$ cat src/rtl/cnn_dram_pkg.sv
// cnn_dram_pkg: shared FSM states and beat/length geometry for the DRAM feature address paths
package cnn_dram_pkg;
  typedef enum logic [1:0] {IDLE, SETUP, RUN, DONE} wr_state_e;
  localparam int BEAT_BYTES_DEF = 16;
  localparam int AXIWIDTH_DEF = BEAT_BYTES_DEF * 8;
  function automatic int beat_log2(input int axiwidth);
    return $clog2(axiwidth / 8);
  endfunction
  function automatic int len_width(input int w_width, input int depthwidth);
    return w_width + depthwidth;
  endfunction
endpackage

$ cat src/rtl/dram_feature_wr_addr.sv
// dram_feature_wr_addr: turns output-row completions into DRAM write requests (addr/len, valid/ready)
// DRAM_FEATURE_WR_STATS_EN adds O_stall_cycles, a saturating count of backpressured cycles
module dram_feature_wr_addr
  import cnn_dram_pkg::*;
#(
  parameter int W_WIDTH    = 10,
  parameter int LITEWIDTH  = 32,
  parameter int DEPTHWIDTH = 9,
  parameter int AXIWIDTH   = AXIWIDTH_DEF,
  parameter int PENDWIDTH  = 3
) (
  input  logic                          I_clk,
  input  logic                          I_rst,
  input  logic                          I_ap_start,
  input  logic [DEPTHWIDTH-1:0]         I_coMemGroup,
  input  logic [LITEWIDTH-1:0]          I_feature_out_base_addr,
  input  logic [W_WIDTH-1:0]            I_oheight,
  input  logic [W_WIDTH-1:0]            I_owidth,
  input  logic                          I_row_done,
  input  logic                          I_wr_ready,
  output logic                          O_wr_valid,
  output logic [LITEWIDTH-1:0]          O_dram_feature_wr_addr,
  output logic [W_WIDTH+DEPTHWIDTH-1:0] O_dram_feature_wr_len,
  output logic                          O_busy,
  output logic                          O_layer_done,
  output logic                          O_ovf
`ifdef DRAM_FEATURE_WR_STATS_EN
  , output logic [31:0]                 O_stall_cycles
`endif
);
  localparam int LEN_W = len_width(W_WIDTH, DEPTHWIDTH);
  localparam int SHIFT = beat_log2(AXIWIDTH);
  wr_state_e state, state_d;
  logic start_q, start_ok, hs, rd, last_row;
  logic [LITEWIDTH-1:0] base_q, stride_q;
  logic [W_WIDTH-1:0] oh_q, ow_q, row_q;
  logic [DEPTHWIDTH-1:0] cmg_q;
  logic [PENDWIDTH-1:0] pend_q;
  logic [LEN_W-1:0] prod;
  logic [LEN_W+SHIFT-1:0] stride_w;
  assign start_ok = state == IDLE && I_ap_start && !start_q;
  assign hs = O_wr_valid && I_wr_ready;
  assign rd = I_row_done && (state == SETUP || state == RUN);
  assign last_row = row_q == oh_q - W_WIDTH'(1);
  assign prod = LEN_W'(cmg_q) * LEN_W'(ow_q);
  assign stride_w = (LEN_W+SHIFT)'(prod) << SHIFT;
  assign O_busy = state != IDLE;
  always_comb begin
    state_d = state;
    state_d = start_ok ? SETUP
            : state == SETUP ? (oh_q == '0 ? DONE : RUN)
            : (state == RUN && hs && last_row) ? DONE
            : state == DONE ? IDLE
            : state;
  end
  always_ff @(posedge I_clk) begin
    if (I_rst) state <= IDLE;
    else state <= state_d;
  end
  always_ff @(posedge I_clk) begin
    if (I_rst) begin
      start_q <= 1'b0;
      O_layer_done <= 1'b0;
      O_wr_valid <= 1'b0;
      O_dram_feature_wr_addr <= '0;
      O_dram_feature_wr_len <= '0;
      O_ovf <= 1'b0;
      base_q <= '0;
      stride_q <= '0;
      oh_q <= '0;
      ow_q <= '0;
      cmg_q <= '0;
      row_q <= '0;
      pend_q <= '0;
    end else begin
      start_q <= I_ap_start;
      O_layer_done <= state == DONE;
      if (start_ok) begin
        base_q <= I_feature_out_base_addr;
        oh_q <= I_oheight;
        ow_q <= I_owidth;
        cmg_q <= I_coMemGroup;
        row_q <= '0;
        O_ovf <= 1'b0;
      end
      if (state == SETUP) begin
        O_dram_feature_wr_len <= prod;
        stride_q <= LITEWIDTH'(stride_w);
        O_dram_feature_wr_addr <= base_q;
      end
      if (hs) begin
        O_wr_valid <= 1'b0;
        O_dram_feature_wr_addr <= O_dram_feature_wr_addr + stride_q;
        row_q <= row_q + W_WIDTH'(1);
      end else if (state == RUN && pend_q != '0 && !O_wr_valid) O_wr_valid <= 1'b1;
      // a handshake coinciding with a new row leaves the count unchanged
      if (start_ok) pend_q <= '0;
      else if (rd && !hs && &pend_q) O_ovf <= 1'b1;
      else if (rd && !hs) pend_q <= pend_q + PENDWIDTH'(1);
      else if (hs && !rd) pend_q <= pend_q - PENDWIDTH'(1);
    end
  end
`ifdef DRAM_FEATURE_WR_STATS_EN
  always_ff @(posedge I_clk) begin
    if (I_rst) O_stall_cycles <= '0;
    else if (start_ok) O_stall_cycles <= '0;
    else if (O_wr_valid && !I_wr_ready && !(&O_stall_cycles)) O_stall_cycles <= O_stall_cycles + 32'd1;
  end
`endif
endmodule
$ cat config.mk
export PLATFORM = ihp-sg13g2
export DESIGN_NAME = dram_feature_wr_addr
export DESIGN_NICKNAME = d
export VERILOG_FILES = /design/src/rtl/cnn_dram_pkg.sv /design/src/rtl/dram_feature_wr_addr.sv
export SDC_FILE = /design/constraint.sdc
export NUM_CORES = 1
export LEC_CHECK = 0
export ABC_AREA = 0
export BUFFER_PORTS_ARGS = -buffer_cell sg13g2_buf_2
export CAP_MARGIN = 10
export CELL_PAD_IN_SITES_DETAIL_PLACEMENT = 1
export CELL_PAD_IN_SITES_GLOBAL_PLACEMENT = 2
export CORE_UTILIZATION = 41
export CTS_CLUSTER_SIZE = 8
export DETAILED_ROUTE_END_ITERATION = 6
export PLACE_DENSITY_LB_ADDON = 0.1
export SLEW_MARGIN = 10
export SYNTH_ARGS = -nofsm -noshare
export SYNTH_HDL_FRONTEND = slang
export SYNTH_SLANG_ARGS = --single-unit
$ cat constraint.sdc
create_clock -name I_clk -period 6.1 [get_ports I_clk]
set_input_delay 0.305 -clock I_clk [delete_from_list [all_inputs] [get_ports I_clk]]
set_output_delay 0.305 -clock I_clk [all_outputs]
set_load 0.02 [all_outputs]
==> impl_metrics.xml, run 1 <==
<?xml version="1.0" encoding="UTF-8"?>
<metrics>
  <group name="status">
    <metric name="run_status" unit="">complete, but fails checks</metric>
    <metric name="violations_in_the_final_reports" unit="">fanout limit</metric>
  </group>
  <group name="power_and_ir_drop">
    <metric name="powerDensity" unit="nW/um^2">114.7</metric>
    <metric name="power.switching_fraction" unit="%">20.72</metric>
    <metric name="internal_power" unit="W">0.002090</metric>
    <metric name="part_of_the_total_power_dissipated_in_combinational_logic" unit="%">9.8</metric>
    <metric name="power.static_leakage" unit="nW">1445</metric>
    <metric name="power.sequential.fraction" unit="%">47.2</metric>
    <metric name="clock_power_share" unit="%">43.0</metric>
    <metric name="vdd_ir_drop_max" unit="mV">2.027</metric>
    <metric name="switchingPower" unit="W">0.0005468</metric>
  </group>
  <group name="sta">
    <metric name="final.min_clock_period" unit="ns">4.288</metric>
    <metric name="final_max_slew_viol_count" unit="">0</metric>
    <metric name="measured_slew_at_the_worst_slew_check_pin" unit="ns">0.5896</metric>
    <metric name="fin_skew" unit="ns">0.01263</metric>
    <metric name="finalSetupViolCount" unit="">0</metric>
    <metric name="setup_tns" unit="ns">0</metric>
    <metric name="post-route-period-util" unit="%">70.30</metric>
    <metric name="finalHoldViolCount" unit="">0</metric>
    <metric name="fmax" unit="GHz">0.2332</metric>
    <metric name="slew_headroom" unit="%">76.49</metric>
    <metric name="drv_fanout" unit="">1</metric>
    <metric name="setup_repair_after_global_routing_missed_its_margin" unit="">false</metric>
  </group>
  <group name="routing">
    <metric name="detail_route.first_pass.iterations" unit="">5</metric>
    <metric name="drt_first_iter_violations" unit="">470</metric>
    <metric name="dr.max_layer_used" unit="">Metal4</metric>
    <metric name="wl_per_cell" unit="um">25.18</metric>
    <metric name="metal4RoutedLength" unit="um">585</metric>
    <metric name="routed-via-count" unit="">10650</metric>
    <metric name="metal2_length" unit="um">26640</metric>
    <metric name="ant_nets" unit="">0</metric>
    <metric name="route.metal3.wl" unit="um">18960</metric>
    <metric name="drc" unit="">0</metric>
    <metric name="viasPerCell" unit="">5.808</metric>
    <metric name="totalWireLength" unit="um">46190</metric>
  </group>
  <group name="synth">
    <metric name="synth.yosys.seq_area_share" unit="%">32.26</metric>
    <metric name="syn-mean-instance-area" unit="um^2">12.85</metric>
    <metric name="syn_inst" unit="">1548</metric>
    <metric name="number_of_warnings_reported_in_the_yosys_synthesis_log" unit="">1</metric>
    <metric name="synth_cell_type_count" unit="">35</metric>
    <metric name="synth_top_area_cell" unit="">sg13g2_dfrbpq_1</metric>
    <metric name="synth_area" unit="um^2">19890</metric>
    <metric name="yosys-top-cells-area" unit="">sg13g2_dfrbpq_1, sg13g2_nand2_1, sg13g2_xnor2_1</metric>
    <metric name="yosys.area.top_type_share" unit="%">32.26</metric>
    <metric name="synth-seq-cells" unit="">131</metric>
  </group>
  <group name="final_layout">
    <metric name="fraction_of_final_layout_cells_with_drive_strength_greater_than_1" unit="%">9.815</metric>
    <metric name="ant_cells" unit="">0</metric>
    <metric name="areaGrowthSynthToFinish" unit="%">15.59</metric>
    <metric name="fin_area" unit="um^2">22990</metric>
    <metric name="finalNonFillerCells" unit="">1834</metric>
    <metric name="fin_nets" unit="">1899</metric>
    <metric name="fill_cells" unit="">3521</metric>
  </group>
  <group name="clocking">
    <metric name="tritoncts" unit="">built</metric>
    <metric name="postCtsSetupBuffers" unit="">0</metric>
    <metric name="cts_inserted_buffers" unit="">49</metric>
    <metric name="root_buffer" unit="">sg13g2_buf_8</metric>
    <metric name="cts_buffer_depth" unit="">3</metric>
    <metric name="cts-hold-fix-buffers" unit="">0</metric>
    <metric name="clk_transition_reported_paths" unit="ns">0.03</metric>
    <metric name="htree_num_levels" unit="">5</metric>
    <metric name="cts_num_sinks" unit="">131</metric>
    <metric name="insertion_delay" unit="ns">0.37</metric>
    <metric name="resized_after_cts" unit="">0</metric>
  </group>
  <group name="grt">
    <metric name="number_of_antenna_violations_at_the_first_check_in_global_routing" unit="">0</metric>
    <metric name="grt_start_max_net_pins" unit="">17</metric>
    <metric name="grt_pass1_vias" unit="">11280</metric>
    <metric name="grt.overflow.total" unit="">0</metric>
    <metric name="global_route.usage.total" unit="%">9.369</metric>
    <metric name="grt_pass1_wl" unit="um">73590</metric>
  </group>
  <group name="floorplanning">
    <metric name="tap-cell-count" unit="">0</metric>
    <metric name="die_x" unit="um">255.3</metric>
    <metric name="floorplan.initialDensity" unit="%">42.00</metric>
    <metric name="pin_count" unit="">121</metric>
    <metric name="row_count" unit="">57</metric>
    <metric name="core_area" unit="um^2">47370</metric>
    <metric name="fp.dieArea" unit="um^2">65160</metric>
    <metric name="die_y" unit="um">255.3</metric>
  </group>
  <group name="critical_path">
    <metric name="worst-setup-path-type" unit="">reg2reg</metric>
    <metric name="reg2reg_slack" unit="ns">1.81</metric>
    <metric name="critical_path_sink_type" unit="">flip-flop</metric>
    <metric name="critPathRequiredTime" unit="ns">6.35</metric>
    <metric name="critical_path.max_fanout" unit="">8</metric>
    <metric name="critical_path.slowest_cell" unit="">sg13g2_a221oi_1</metric>
    <metric name="cp_data_arrival_time" unit="ns">4.54</metric>
    <metric name="slowest_delay" unit="ns">0.50</metric>
    <metric name="rr_worst_depth" unit="">21</metric>
    <metric name="cp-start-kind" unit="">flip-flop</metric>
    <metric name="timing.critical_path.cells" unit="">buf_1 -&gt; buf_1 -&gt; a22oi_1 -&gt; o21ai_1 -&gt; xnor2_1 -&gt; xnor2_1 -&gt; xnor2_1 -&gt; mux2_1 -&gt; a22oi_1 -&gt; a22oi_1 -&gt; a221oi_1 -&gt; nand2_2 -&gt; a21oi_1 -&gt; or4_1 -&gt; a221oi_1 -&gt; o21ai_1 -&gt; o21ai_1 -&gt; nand3_1 -&gt; a221oi_1 -&gt; and2_1 -&gt; nor3_2</metric>
  </group>
  <group name="job">
    <metric name="max_cap_viol_count" unit="">0</metric>
  </group>
  <group name="hold_path">
    <metric name="min_delay_path_depth" unit="">3</metric>
    <metric name="worstHoldPathType" unit="">in2reg</metric>
  </group>
  <group name="placement">
    <metric name="placed_area" unit="um^2">21470</metric>
    <metric name="dp_cells" unit="">1782</metric>
    <metric name="place.detailed.hpwl" unit="um">36820</metric>
    <metric name="global_placement_routability_congestion" unit="">0.5048</metric>
    <metric name="port-buffer-count" unit="">120</metric>
  </group>
</metrics>
## state kept, by name, indices dropped and copies added, names as in the netlist
register / cells
start_q: 1
O_dram_feature_wr_addr: 32
O_layer_done: 1
O_ovf: 1
row_q: 10
oh_q: 10
pend_q: 3
cmg_q: 9
O_dram_feature_wr_len: 19
O_wr_valid: 1
state: 2
ow_q: 10
base_q: 32
## power groups by stage
stage | Combinational (W) | Sequential (W) | Clock (W)
6_report | 0.000258 | 0.00124 | 0.00114
5_1_grt | 0.000292 | 0.00125 | 0.00120
4_1_cts | 0.000260 | 0.00125 | 0.00115
3_5_place_dp | 0.000259 | 0.00126 | 0
3_3_place_gp | 0.000254 | 0.00125 | 0
2_1_floorplan | 0.000194 | 0.00125 | 0
## worst paths after layout
| check | start | endpoint |
|---|---|---|
| worst min register to register | base_q[30]$_SDFFE_PP0P_ | base_q[30]$_SDFFE_PP0P_ |
| worst max-delay path | cmg_q[2]$_SDFFE_PP0P_ | O_dram_feature_wr_len[17]$_SDFFE_PP0P_ |
| worst min-delay path | I_feature_out_base_addr[8] | base_q[8]$_SDFFE_PP0P_ |
| worst max register to register | cmg_q[2]$_SDFFE_PP0P_ | O_dram_feature_wr_len[17]$_SDFFE_PP0P_ |
## metrics by stage
stage / utilization, % / power (W) / hold slack, ns / setup WS, ns
after detailed placement: 45.33 / 0.001514 / 0.2931 / 1.838
final: 48.54 / 0.002638 / 0.1053 / 1.812
after global placement: 45.33 / 0.001508 / 0.2857 / 1.988
after global routing: 48.54 / 0.002743 / 0.06152 / 1.380
after floorplan: - / 0.001440 / 0.2733 / 3.008
after CTS: 48.54 / 0.002659 / 0.06636 / 1.828
## Yosys cell counts
cell,instances
sg13g2_nand2_1,319
sg13g2_a21oi_1,168
sg13g2_dfrbpq_1,131
sg13g2_nor2_1,123
sg13g2_xnor2_1,114
sg13g2_o21ai_1,113
sg13g2_buf_1,89
sg13g2_and2_1,44
sg13g2_xor2_1,44
sg13g2_inv_1,43
sg13g2_nor3_1,43
sg13g2_a22oi_1,40
sg13g2_nor2b_1,37
sg13g2_or2_1,28
sg13g2_nand3_1,27
sg13g2_a221oi_1,26
sg13g2_nand2b_1,26
sg13g2_nand4_1,21
sg13g2_buf_8,14
sg13g2_and3_1,13
sg13g2_nand3b_1,13
sg13g2_a21o_1,11
sg13g2_nor4_1,11
sg13g2_mux2_1,10
sg13g2_buf_4,8
sg13g2_or3_1,8
sg13g2_nand2_2,7
sg13g2_buf_2,6
sg13g2_or4_1,3
sg13g2_and4_1,2
sg13g2_nor3_2,2
sg13g2_a21oi_2,1
sg13g2_buf_16,1
sg13g2_nor4_2,1
sg13g2_tiehi,1
## area by class of cell
cell class                      count  area (um^2)  area share [%]
Multi-Input combinational cell   1255        12040           52.37
Sequential cell                   131         6418           27.91
Timing Repair Buffer              222         1829           7.954
Clock buffer                       49         1504           6.541
Tie cell                          131        950.7           4.135
Inverter                           43        234.1           1.018
Clock inverter                      3        16.33         0.07102
## cell families (layout without fill, tap and decap cells)
family | Yosys count | count (layout) | share of synthesized area, %
AO/OA/AOI/OAI | 359 | 359 | 17.67
XOR/XNOR | 158 | 158 | 11.53
buffers and inverters | 161 | 317 | 7.169
flip-flops | 131 | 131 | 32.26
multiplexers | 10 | 10 | 0.9121
other | 1 | 131 | 0.03649
AND/OR/NAND/NOR | 728 | 728 | 30.42
## worst max-delay path, delay by kind of cell, from the launching register on
family,cells,cell delay [ns]
AO/OA/AOI/OAI,10,1.94
AND/OR/NAND/NOR,5,0.80
XOR/XNOR,3,0.72
buffers and inverters,2,0.36
flip-flops,1,0.21
multiplexers,1,0.16
## cell usage in the layout, fill, tap and decap left out, types with 16 or more instances in the layout
master,netlist,layout
sg13g2_nand4_1,21,21
sg13g2_o21ai_1,113,113
sg13g2_dfrbpq_1,131,131
sg13g2_a21oi_1,168,168
sg13g2_nand2_1,319,319
sg13g2_xnor2_1,114,114
sg13g2_nor2b_1,37,37
sg13g2_xor2_1,44,44
sg13g2_buf_2,6,120
sg13g2_or2_1,28,28
sg13g2_tiehi,1,131
sg13g2_nor3_1,43,43
sg13g2_and2_1,44,44
sg13g2_a22oi_1,40,40
sg13g2_buf_1,89,102
sg13g2_nor2_1,123,123
sg13g2_nand3_1,27,27
sg13g2_nand2b_1,26,26
sg13g2_buf_8,14,33
sg13g2_inv_1,43,46
sg13g2_a221oi_1,26,26
sg13g2_buf_16,1,16
## metal layers
metal | vias up | GRT usage (%)
Metal2 | 4828 | 24.38
Metal4 | 0 | 0
Metal5 | - | 0
Metal3 | 90 | 14.14
Metal1 | 5734 | -
Note: power is estimated with default switching activity, not from simulation.
==> run 2: changes to the inputs <==
CORE_UTILIZATION = 38   (was 41)
clock period = 4.2 ns   (was 6.1 ns; I/O delays follow)
==> run 2 against run 1 <==
Net effect:
- first-iteration DRC count grew 1.5%
- core utilization fell by 2.6 points
- critical path depth grew 1
- largest cell class unchanged
- the run still ends with fanout limit unresolved
- combinational power rose by 55%
- global-route usage fell by 0.40 points
- power is 46% higher
- setup slack worse by 1.4 ns
- clock power rose by 45%
- final area increased by 3.6%
- maximum frequency is 13% higher
==> impl_metrics.xml, run 2 (synthesis gave the netlist of run 1 again) <==
<?xml version="1.0" encoding="UTF-8"?>
<metrics>
  <group name="status">
    <metric name="run_status" unit="">complete, but fails checks</metric>
    <metric name="violations_in_the_final_reports" unit="">fanout limit</metric>
  </group>
  <group name="critical_path">
    <metric name="timing.critical_path.cells" unit="">buf_1 -&gt; a22oi_1 -&gt; o21ai_1 -&gt; xnor2_1 -&gt; xnor2_1 -&gt; xnor2_1 -&gt; mux2_1 -&gt; a22oi_1 -&gt; nand2_1 -&gt; a221oi_1 -&gt; a22oi_1 -&gt; nor3_1 -&gt; and3_1 -&gt; a221oi_1 -&gt; buf_1 -&gt; buf_1 -&gt; a221oi_1 -&gt; nor4_1 -&gt; o21ai_1 -&gt; nand4_1 -&gt; and2_1 -&gt; nor3_2</metric>
    <metric name="reg2reg_slack" unit="ns">0.40</metric>
    <metric name="critPathRequiredTime" unit="ns">4.44</metric>
    <metric name="slowest_delay" unit="ns">0.27</metric>
    <metric name="worst_r2r_startpoint" unit="">cmg_q[1]$_SDFFE_PP0P_</metric>
    <metric name="cp_data_arrival_time" unit="ns">4.04</metric>
    <metric name="regToRegEndpoint" unit="">O_dram_feature_wr_len[17]$_SDFFE_PP0P_</metric>
    <metric name="rr_worst_depth" unit="">22</metric>
    <metric name="worst-setup-path-type" unit="">reg2reg</metric>
    <metric name="critical_path_sink_type" unit="">flip-flop</metric>
    <metric name="critical_path.max_fanout" unit="">8</metric>
    <metric name="critical_path.slowest_cell" unit="">sg13g2_a221oi_1</metric>
    <metric name="cp-start-kind" unit="">flip-flop</metric>
  </group>
  <group name="floorplanning">
    <metric name="core_area" unit="um^2">51820</metric>
    <metric name="die_x" unit="um">263.8</metric>
    <metric name="pin_count" unit="">121</metric>
    <metric name="fp.dieArea" unit="um^2">69590</metric>
    <metric name="tap-cell-count" unit="">0</metric>
    <metric name="die_y" unit="um">263.8</metric>
    <metric name="floorplan.initialDensity" unit="%">38.39</metric>
    <metric name="row_count" unit="">60</metric>
  </group>
  <group name="placement">
    <metric name="global_placement_routability_congestion" unit="">0.5081</metric>
    <metric name="port-buffer-count" unit="">120</metric>
    <metric name="dp_cells" unit="">1785</metric>
    <metric name="place.detailed.hpwl" unit="um">36870</metric>
  </group>
  <group name="hold_path">
    <metric name="hold_start" unit="">I_owidth[6]</metric>
    <metric name="worstHoldPathType" unit="">in2reg</metric>
    <metric name="min_delay_path_depth" unit="">3</metric>
    <metric name="worst_hold_path.endpoint" unit="">ow_q[6]$_SDFFE_PP0P_</metric>
  </group>
  <group name="routing">
    <metric name="routed-via-count" unit="">10850</metric>
    <metric name="detail_route.first_pass.iterations" unit="">4</metric>
    <metric name="metal4RoutedLength" unit="um">642</metric>
    <metric name="totalWireLength" unit="um">47120</metric>
    <metric name="viasPerCell" unit="">5.739</metric>
    <metric name="wl_per_cell" unit="um">24.93</metric>
    <metric name="ant_nets" unit="">0</metric>
    <metric name="drt_first_iter_violations" unit="">477</metric>
    <metric name="metal2_length" unit="um">27320</metric>
    <metric name="drc" unit="">0</metric>
    <metric name="route.metal3.wl" unit="um">19160</metric>
  </group>
  <group name="sta">
    <metric name="slew_headroom" unit="%">73.68</metric>
    <metric name="measured_slew_at_the_worst_slew_check_pin" unit="ns">0.6600</metric>
    <metric name="fin_skew" unit="ns">0.009316</metric>
    <metric name="post-route-period-util" unit="%">90.46</metric>
    <metric name="final.min_clock_period" unit="ns">3.799</metric>
    <metric name="fmax" unit="GHz">0.2632</metric>
    <metric name="setup_tns" unit="ns">0</metric>
    <metric name="final_max_slew_viol_count" unit="">0</metric>
    <metric name="setup_repair_after_global_routing_missed_its_margin" unit="">false</metric>
    <metric name="finalSetupViolCount" unit="">0</metric>
    <metric name="finalHoldViolCount" unit="">0</metric>
    <metric name="drv_fanout" unit="">1</metric>
  </group>
  <group name="final_layout">
    <metric name="finalNonFillerCells" unit="">1890</metric>
    <metric name="layout.cells.most_common_list" unit="">sg13g2_nand2_1, sg13g2_a21oi_1, sg13g2_dfrbpq_1, sg13g2_tiehi, sg13g2_nor2_1</metric>
    <metric name="fin_nets" unit="">1955</metric>
    <metric name="areaGrowthSynthToFinish" unit="%">19.78</metric>
    <metric name="fill_cells" unit="">3847</metric>
    <metric name="reg.largest.list" unit="">O_dram_feature_wr_addr: 32 flops, base_q: 32 flops, O_dram_feature_wr_len: 19 flops</metric>
    <metric name="ant_cells" unit="">0</metric>
    <metric name="fraction_of_final_layout_cells_with_drive_strength_greater_than_1" unit="%">9.683</metric>
    <metric name="layout.cells.most_common" unit="">sg13g2_nand2_1</metric>
  </group>
  <group name="clocking">
    <metric name="htree_num_levels" unit="">5</metric>
    <metric name="cts_buffer_depth" unit="">3</metric>
    <metric name="root_buffer" unit="">sg13g2_buf_8</metric>
    <metric name="tritoncts" unit="">built</metric>
    <metric name="cts_inserted_buffers" unit="">49</metric>
    <metric name="clk_transition_reported_paths" unit="ns">0.03</metric>
    <metric name="insertion_delay" unit="ns">0.37</metric>
    <metric name="cts_num_sinks" unit="">131</metric>
  </group>
  <group name="power_and_ir_drop">
    <metric name="power.sequential.fraction" unit="%">46.8</metric>
    <metric name="internal_power" unit="W">0.003059</metric>
    <metric name="clock_power_share" unit="%">42.8</metric>
    <metric name="power.static_leakage" unit="nW">1682</metric>
    <metric name="vdd_ir_drop_max" unit="mV">2.245</metric>
    <metric name="power.switching_fraction" unit="%">20.78</metric>
    <metric name="powerDensity" unit="nW/um^2">162.1</metric>
    <metric name="switchingPower" unit="W">0.0008027</metric>
    <metric name="part_of_the_total_power_dissipated_in_combinational_logic" unit="%">10.4</metric>
  </group>
  <group name="grt">
    <metric name="number_of_antenna_violations_at_the_first_check_in_global_routing" unit="">0</metric>
    <metric name="grt_pass1_wl" unit="um">75200</metric>
    <metric name="grt.overflow.total" unit="">0</metric>
    <metric name="grt_start_max_net_pins" unit="">17</metric>
    <metric name="global_route.usage.total" unit="%">8.967</metric>
    <metric name="grt_pass1_vias" unit="">11530</metric>
  </group>
  <group name="job">
    <metric name="max_cap_viol_count" unit="">0</metric>
  </group>
</metrics>
==> run 2: changes by cell type in the layout (fill, tap and decap cells not counted) <==
cell,before,now
sg13g2_buf_1,102,109
sg13g2_dlygate4sd3_1,0,46
sg13g2_buf_4,0,1
sg13g2_buf_2,120,122
==> run 2: routing by layer <==
metal   vias up  global-route usage [%]  part of all wire, %
Metal2     4888                   23.52                   58
Metal3      100                   13.31                   41
Metal4        0                 0.05573                  1.4
Metal1     5859                       -                    -
Metal5        -                       0                    0
==> run 2: critical path: cells and delay by family, from the launching register on <==
kind,cells,cell delay [ns]
DFF,1,0.25
buffers and inverters,3,0.43
AOI/OAI and AO/OA,8,1.17
and+or+nand+nor,7,0.90
muxes,1,0.22
xor gates and xnor gates,3,0.68
==> run 2: worst max-delay path by stage <==
stage                     startpoint                                     end  slack, ns  cells past startpoint
3_3_place_gp    ow_q[2]$_SDFFE_PP0P_  O_dram_feature_wr_len[17]$_SDFFE_PP0P_       0.40                     20
4_1_cts         ow_q[2]$_SDFFE_PP0P_  O_dram_feature_wr_len[17]$_SDFFE_PP0P_       0.20                     20
5_1_grt        cmg_q[1]$_SDFFE_PP0P_  O_dram_feature_wr_len[16]$_SDFFE_PP0P_      0.008                     21
3_5_place_dp    ow_q[2]$_SDFFE_PP0P_  O_dram_feature_wr_len[17]$_SDFFE_PP0P_       0.23                     20
6_report       cmg_q[1]$_SDFFE_PP0P_  O_dram_feature_wr_len[17]$_SDFFE_PP0P_       0.40                     22
2_1_floorplan   ow_q[1]$_SDFFE_PP0P_  O_dram_feature_wr_len[16]$_SDFFE_PP0P_       1.11                     22
==> run 2: repair_timing <==
| item | CTS | global route |
|---|---|---|
| endpoints found under the setup margin | 0 | 4 |
| hold buffers | 43 | 3 |
| resized for setup | 0 | 0 |
| setup buffers | 0 | 7 |
| hold endpoints to repair | 42 | 3 |
==> run 2: layout make-up <==
| cell class | count | area [um^2] | share of cell area, % |
|---|---|---|---|
| repair buffers | 278 | 2664 | 11.18 |
| flip-flops and latches | 131 | 6418 | 26.93 |
| tie cells | 131 | 950.7 | 3.990 |
| clock buffers | 49 | 1504 | 6.312 |
| clock inverters | 3 | 16.33 | 0.06853 |
| inverters | 43 | 234.1 | 0.9823 |
| multi-input cells | 1255 | 12040 | 50.54 |
==> run 2: per-stage QoR <==
step | instance area, um^2 | power (W) | util, % | hold WS (ns) | setup WS, ns
after global placement | 21500 | 0.002191 | 41.48 | 0.2874 | 0.4026
after floorplan | 20840 | 0.002091 | - | 0.2733 | 1.108
after global routing | 23830 | 0.004022 | 45.98 | 0.002167 | 0.007647
final | 23830 | 0.003863 | 45.98 | 0.02100 | 0.4005
after detailed placement | 21500 | 0.002199 | 41.48 | 0.2930 | 0.2258
after CTS | 23720 | 0.003896 | 45.77 | 0.0006493 | 0.1997
==> run 2: power groups by stage <==
stage          Combinational, W  Sequential [W]  Clock, W
6_report               0.000400         0.00181   0.00165
5_1_grt                0.000452         0.00182   0.00175
4_1_cts                0.000401         0.00181   0.00169
3_5_place_dp           0.000375         0.00182         0
3_3_place_gp           0.000369         0.00182         0
2_1_floorplan          0.000282         0.00181         0
==> run 3: changes to the inputs <==
BUFFER_PORTS_ARGS = default   (was -buffer_cell sg13g2_buf_2)
CORE_UTILIZATION = 40   (was 38)
DONT_BUFFER_PORTS = 1   (was default)
==> run 3 against run 2 <==
Net effect:
- count of clock-buffer cells in the layout unchanged
- core utilization up 1.8 points
- register-to-register slack got worse by 0.30 ns
- sequential power barely moved
- sequential share of layout area up 0.60 points
- hold slack improved by 0.042 ns
- setup slack got worse by 0.30 ns
- clock skew grew 0.0041 ns
- the flow still finishes with violations (fanout limit)
- critical path depth rose by 20
- clock power barely moved
- non-clock buffer count shrank 65
- die area fell by 4.3%
- largest cell class unchanged
==> impl_metrics.xml, run 3 (synthesis gave the netlist of run 1 again) <==
<?xml version="1.0" encoding="UTF-8"?>
<metrics>
  <group name="critical_path">
    <metric name="cp-start-kind" unit="">flip-flop</metric>
    <metric name="critical_path.slowest_cell" unit="">sg13g2_dfrbpq_1</metric>
    <metric name="regToRegEndpoint" unit="">O_dram_feature_wr_len[5]$_SDFFE_PP0P_</metric>
    <metric name="endpoint" unit="">O_dram_feature_wr_len[5]$_SDFFE_PP0P_</metric>
    <metric name="worst_r2r_startpoint" unit="">ow_q[2]$_SDFFE_PP0P_</metric>
    <metric name="crit_start" unit="">ow_q[2]$_SDFFE_PP0P_</metric>
    <metric name="cp_data_arrival_time" unit="ns">4.35</metric>
    <metric name="rr_worst_depth" unit="">42</metric>
    <metric name="slowest_delay" unit="ns">0.27</metric>
    <metric name="critical_path_sink_type" unit="">flip-flop</metric>
    <metric name="critical_path.max_fanout" unit="">8</metric>
    <metric name="reg2reg_slack" unit="ns">0.1</metric>
    <metric name="worst-setup-path-type" unit="">reg2reg</metric>
    <metric name="critPathRequiredTime" unit="ns">4.44</metric>
    <metric name="path_common_cell" unit="">sg13g2_buf_1</metric>
  </group>
  <group name="routing">
    <metric name="totalWireLength" unit="um">49130</metric>
    <metric name="wl_per_cell" unit="um">26.92</metric>
    <metric name="drt_first_iter_violations" unit="">590</metric>
    <metric name="detail_route.first_pass.iterations" unit="">4</metric>
    <metric name="routed-via-count" unit="">10950</metric>
    <metric name="viasPerCell" unit="">6.001</metric>
    <metric name="drc" unit="">0</metric>
    <metric name="ant_nets" unit="">0</metric>
  </group>
  <group name="sta">
    <metric name="drv_fanout" unit="">1</metric>
    <metric name="finalHoldViolCount" unit="">0</metric>
    <metric name="final_max_slew_viol_count" unit="">0</metric>
    <metric name="post-route-period-util" unit="%">97.68</metric>
    <metric name="slew_headroom" unit="%">81.24</metric>
    <metric name="finalSetupViolCount" unit="">0</metric>
    <metric name="final.min_clock_period" unit="ns">4.102</metric>
    <metric name="measured_slew_at_the_worst_slew_check_pin" unit="ns">0.4705</metric>
    <metric name="fin_skew" unit="ns">0.01339</metric>
    <metric name="fmax" unit="GHz">0.2438</metric>
  </group>
  <group name="final_layout">
    <metric name="fraction_of_final_layout_cells_with_drive_strength_greater_than_1" unit="%">3.507</metric>
    <metric name="multi_input_area" unit="um^2">12040</metric>
    <metric name="layout.cells.most_common_list" unit="">sg13g2_nand2_1, sg13g2_a21oi_1, sg13g2_buf_1, sg13g2_dfrbpq_1, sg13g2_tiehi</metric>
    <metric name="fin_area" unit="um^2">23310</metric>
    <metric name="layout.cells.most_common" unit="">sg13g2_nand2_1</metric>
    <metric name="reg.largest.list" unit="">O_dram_feature_wr_addr: 32 flops, base_q: 32 flops, O_dram_feature_wr_len: 19 flops</metric>
    <metric name="sequential_cell_area" unit="um^2">6418</metric>
    <metric name="areaGrowthSynthToFinish" unit="%">17.19</metric>
    <metric name="fill_cells" unit="">3593</metric>
    <metric name="ant_cells" unit="">0</metric>
    <metric name="finished_core_util" unit="%">47.74</metric>
    <metric name="fin_nets" unit="">1890</metric>
  </group>
  <group name="clocking">
    <metric name="cts_inserted_buffers" unit="">49</metric>
    <metric name="cts_num_sinks" unit="">131</metric>
    <metric name="htree_num_levels" unit="">5</metric>
    <metric name="tritoncts" unit="">built</metric>
    <metric name="insertion_delay" unit="ns">0.37</metric>
    <metric name="clk_transition_reported_paths" unit="ns">0.03</metric>
    <metric name="cts_buffer_depth" unit="">3</metric>
    <metric name="root_buffer" unit="">sg13g2_buf_8</metric>
    <metric name="resized_after_cts" unit="">0</metric>
  </group>
  <group name="power_and_ir_drop">
    <metric name="power.static_leakage" unit="nW">1522</metric>
    <metric name="powerDensity" unit="nW/um^2">165.2</metric>
    <metric name="vdd_ir_drop_max" unit="mV">6.436</metric>
  </group>
  <group name="floorplanning">
    <metric name="floorplan.initialDensity" unit="%">40.74</metric>
    <metric name="die_y" unit="um">258.0</metric>
    <metric name="pin_count" unit="">121</metric>
    <metric name="die_x" unit="um">258.0</metric>
    <metric name="fp.dieArea" unit="um^2">66570</metric>
    <metric name="row_count" unit="">58</metric>
    <metric name="core_area" unit="um^2">48830</metric>
    <metric name="tap-cell-count" unit="">0</metric>
  </group>
  <group name="job">
    <metric name="max_cap_viol_count" unit="">0</metric>
  </group>
  <group name="placement">
    <metric name="global_placement_routability_congestion" unit="">0.5216</metric>
    <metric name="place.detailed.hpwl" unit="um">35700</metric>
    <metric name="port-buffer-count" unit="">0</metric>
    <metric name="placed_area" unit="um^2">20280</metric>
  </group>
  <group name="grt">
    <metric name="global_route.usage.total" unit="%">9.310</metric>
    <metric name="grt_pass1_vias" unit="">11000</metric>
    <metric name="grt.overflow.total" unit="">0</metric>
    <metric name="grt_start_max_net_pins" unit="">117</metric>
    <metric name="number_of_antenna_violations_at_the_first_check_in_global_routing" unit="">0</metric>
    <metric name="grt_pass1_wl" unit="um">74510</metric>
  </group>
  <group name="status">
    <metric name="run_status" unit="">complete, but fails checks</metric>
    <metric name="violations_in_the_final_reports" unit="">fanout limit</metric>
  </group>
  <group name="hold_path">
    <metric name="worstHoldPathType" unit="">in2reg</metric>
  </group>
</metrics>
-- run 3: changes by cell type in the layout (fill, tap and decap cells not counted), sizes merged --
cell / delta
dlygate4sd3: +19
buf: -84
-- run 3: cell type report --
cell class | instances | area share (%)
inverters | 43 | 1.004
repair buffers | 213 | 9.215
multi-input cells | 1255 | 51.65
flip-flops and latches | 131 | 27.53
clock buffers | 49 | 6.452
tie cells | 131 | 4.078
clock inverters | 3 | 0.07004
-- run 3: metrics by stage --
stage	hold WS, ns	TNS, ns	power [W]	setup WS (ns)	cells
final	0.06336	0	0.003850	0.09756	1825
after global routing	0.06750	-0.3736	0.003992	-0.2793	1825
after CTS	0.03173	0	0.003880	0.1673	1764
after detailed placement	0.2864	0	0.002153	0.2162	1647
after global placement	0.2806	0	0.002145	0.3683	1647
after floorplan	0.2733	0	0.002091	1.108	1678
-- run 3: worst min path at each step --
stage / from / slack (ns) / end / cells after the start
4_1_cts: I_wr_ready / 0.03 / O_dram_feature_wr_addr[5]$_SDFFE_PP0P_ / 2
6_report: I_wr_ready / 0.06 / O_dram_feature_wr_addr[5]$_SDFFE_PP0P_ / 2
5_1_grt: I_rst / 0.07 / O_dram_feature_wr_addr[11]$_SDFFE_PP0P_ / 3
3_3_place_gp: base_q[3]$_SDFFE_PP0P_ / 0.28 / O_dram_feature_wr_addr[3]$_SDFFE_PP0P_ / 2
2_1_floorplan: base_q[0]$_SDFFE_PP0P_ / 0.27 / O_dram_feature_wr_addr[0]$_SDFFE_PP0P_ / 2
3_5_place_dp: base_q[0]$_SDFFE_PP0P_ / 0.29 / O_dram_feature_wr_addr[0]$_SDFFE_PP0P_ / 2
-- run 3: power breakdown --
part	total, W	switching, W	internal [W]
registers	0.00182	0.0000557	0.00177
logic	0.000376	0.000228	0.000148
clock network	0.00165	0.000520	0.00113
total	0.00385	0.000803	0.00305
-- run 3: critical path: cells and delay by family, from the launching register on --
family / cells / cell delay, ns
AO/OA/AOI/OAI: 4 / 0.55
buffers and inverters: 32 / 2.53
AND/OR/NAND/NOR: 3 / 0.18
flip-flops: 1 / 0.27
XOR/XNOR: 3 / 0.46
-- run 3: routing by layer --
layer	wire length (um)	vias to the layer above	GRT usage [%]	part of all wire, %
Metal1	-	5716	-	-
Metal2	28080	5086	24.18	57
Metal3	20070	147	13.98	41
Metal4	984	2	0.09069	2.0
Metal5	5	-	0	0.010
-- run 3: repair_timing --
| item | 4_1_cts | 5_1_grt |
|---|---|---|
| setup buffers | 0 | 39 |
| hold endpoints to repair | 118 | 0 |
| setup endpoints to repair | 0 | 5 |
| hold buffers | 65 | 0 |
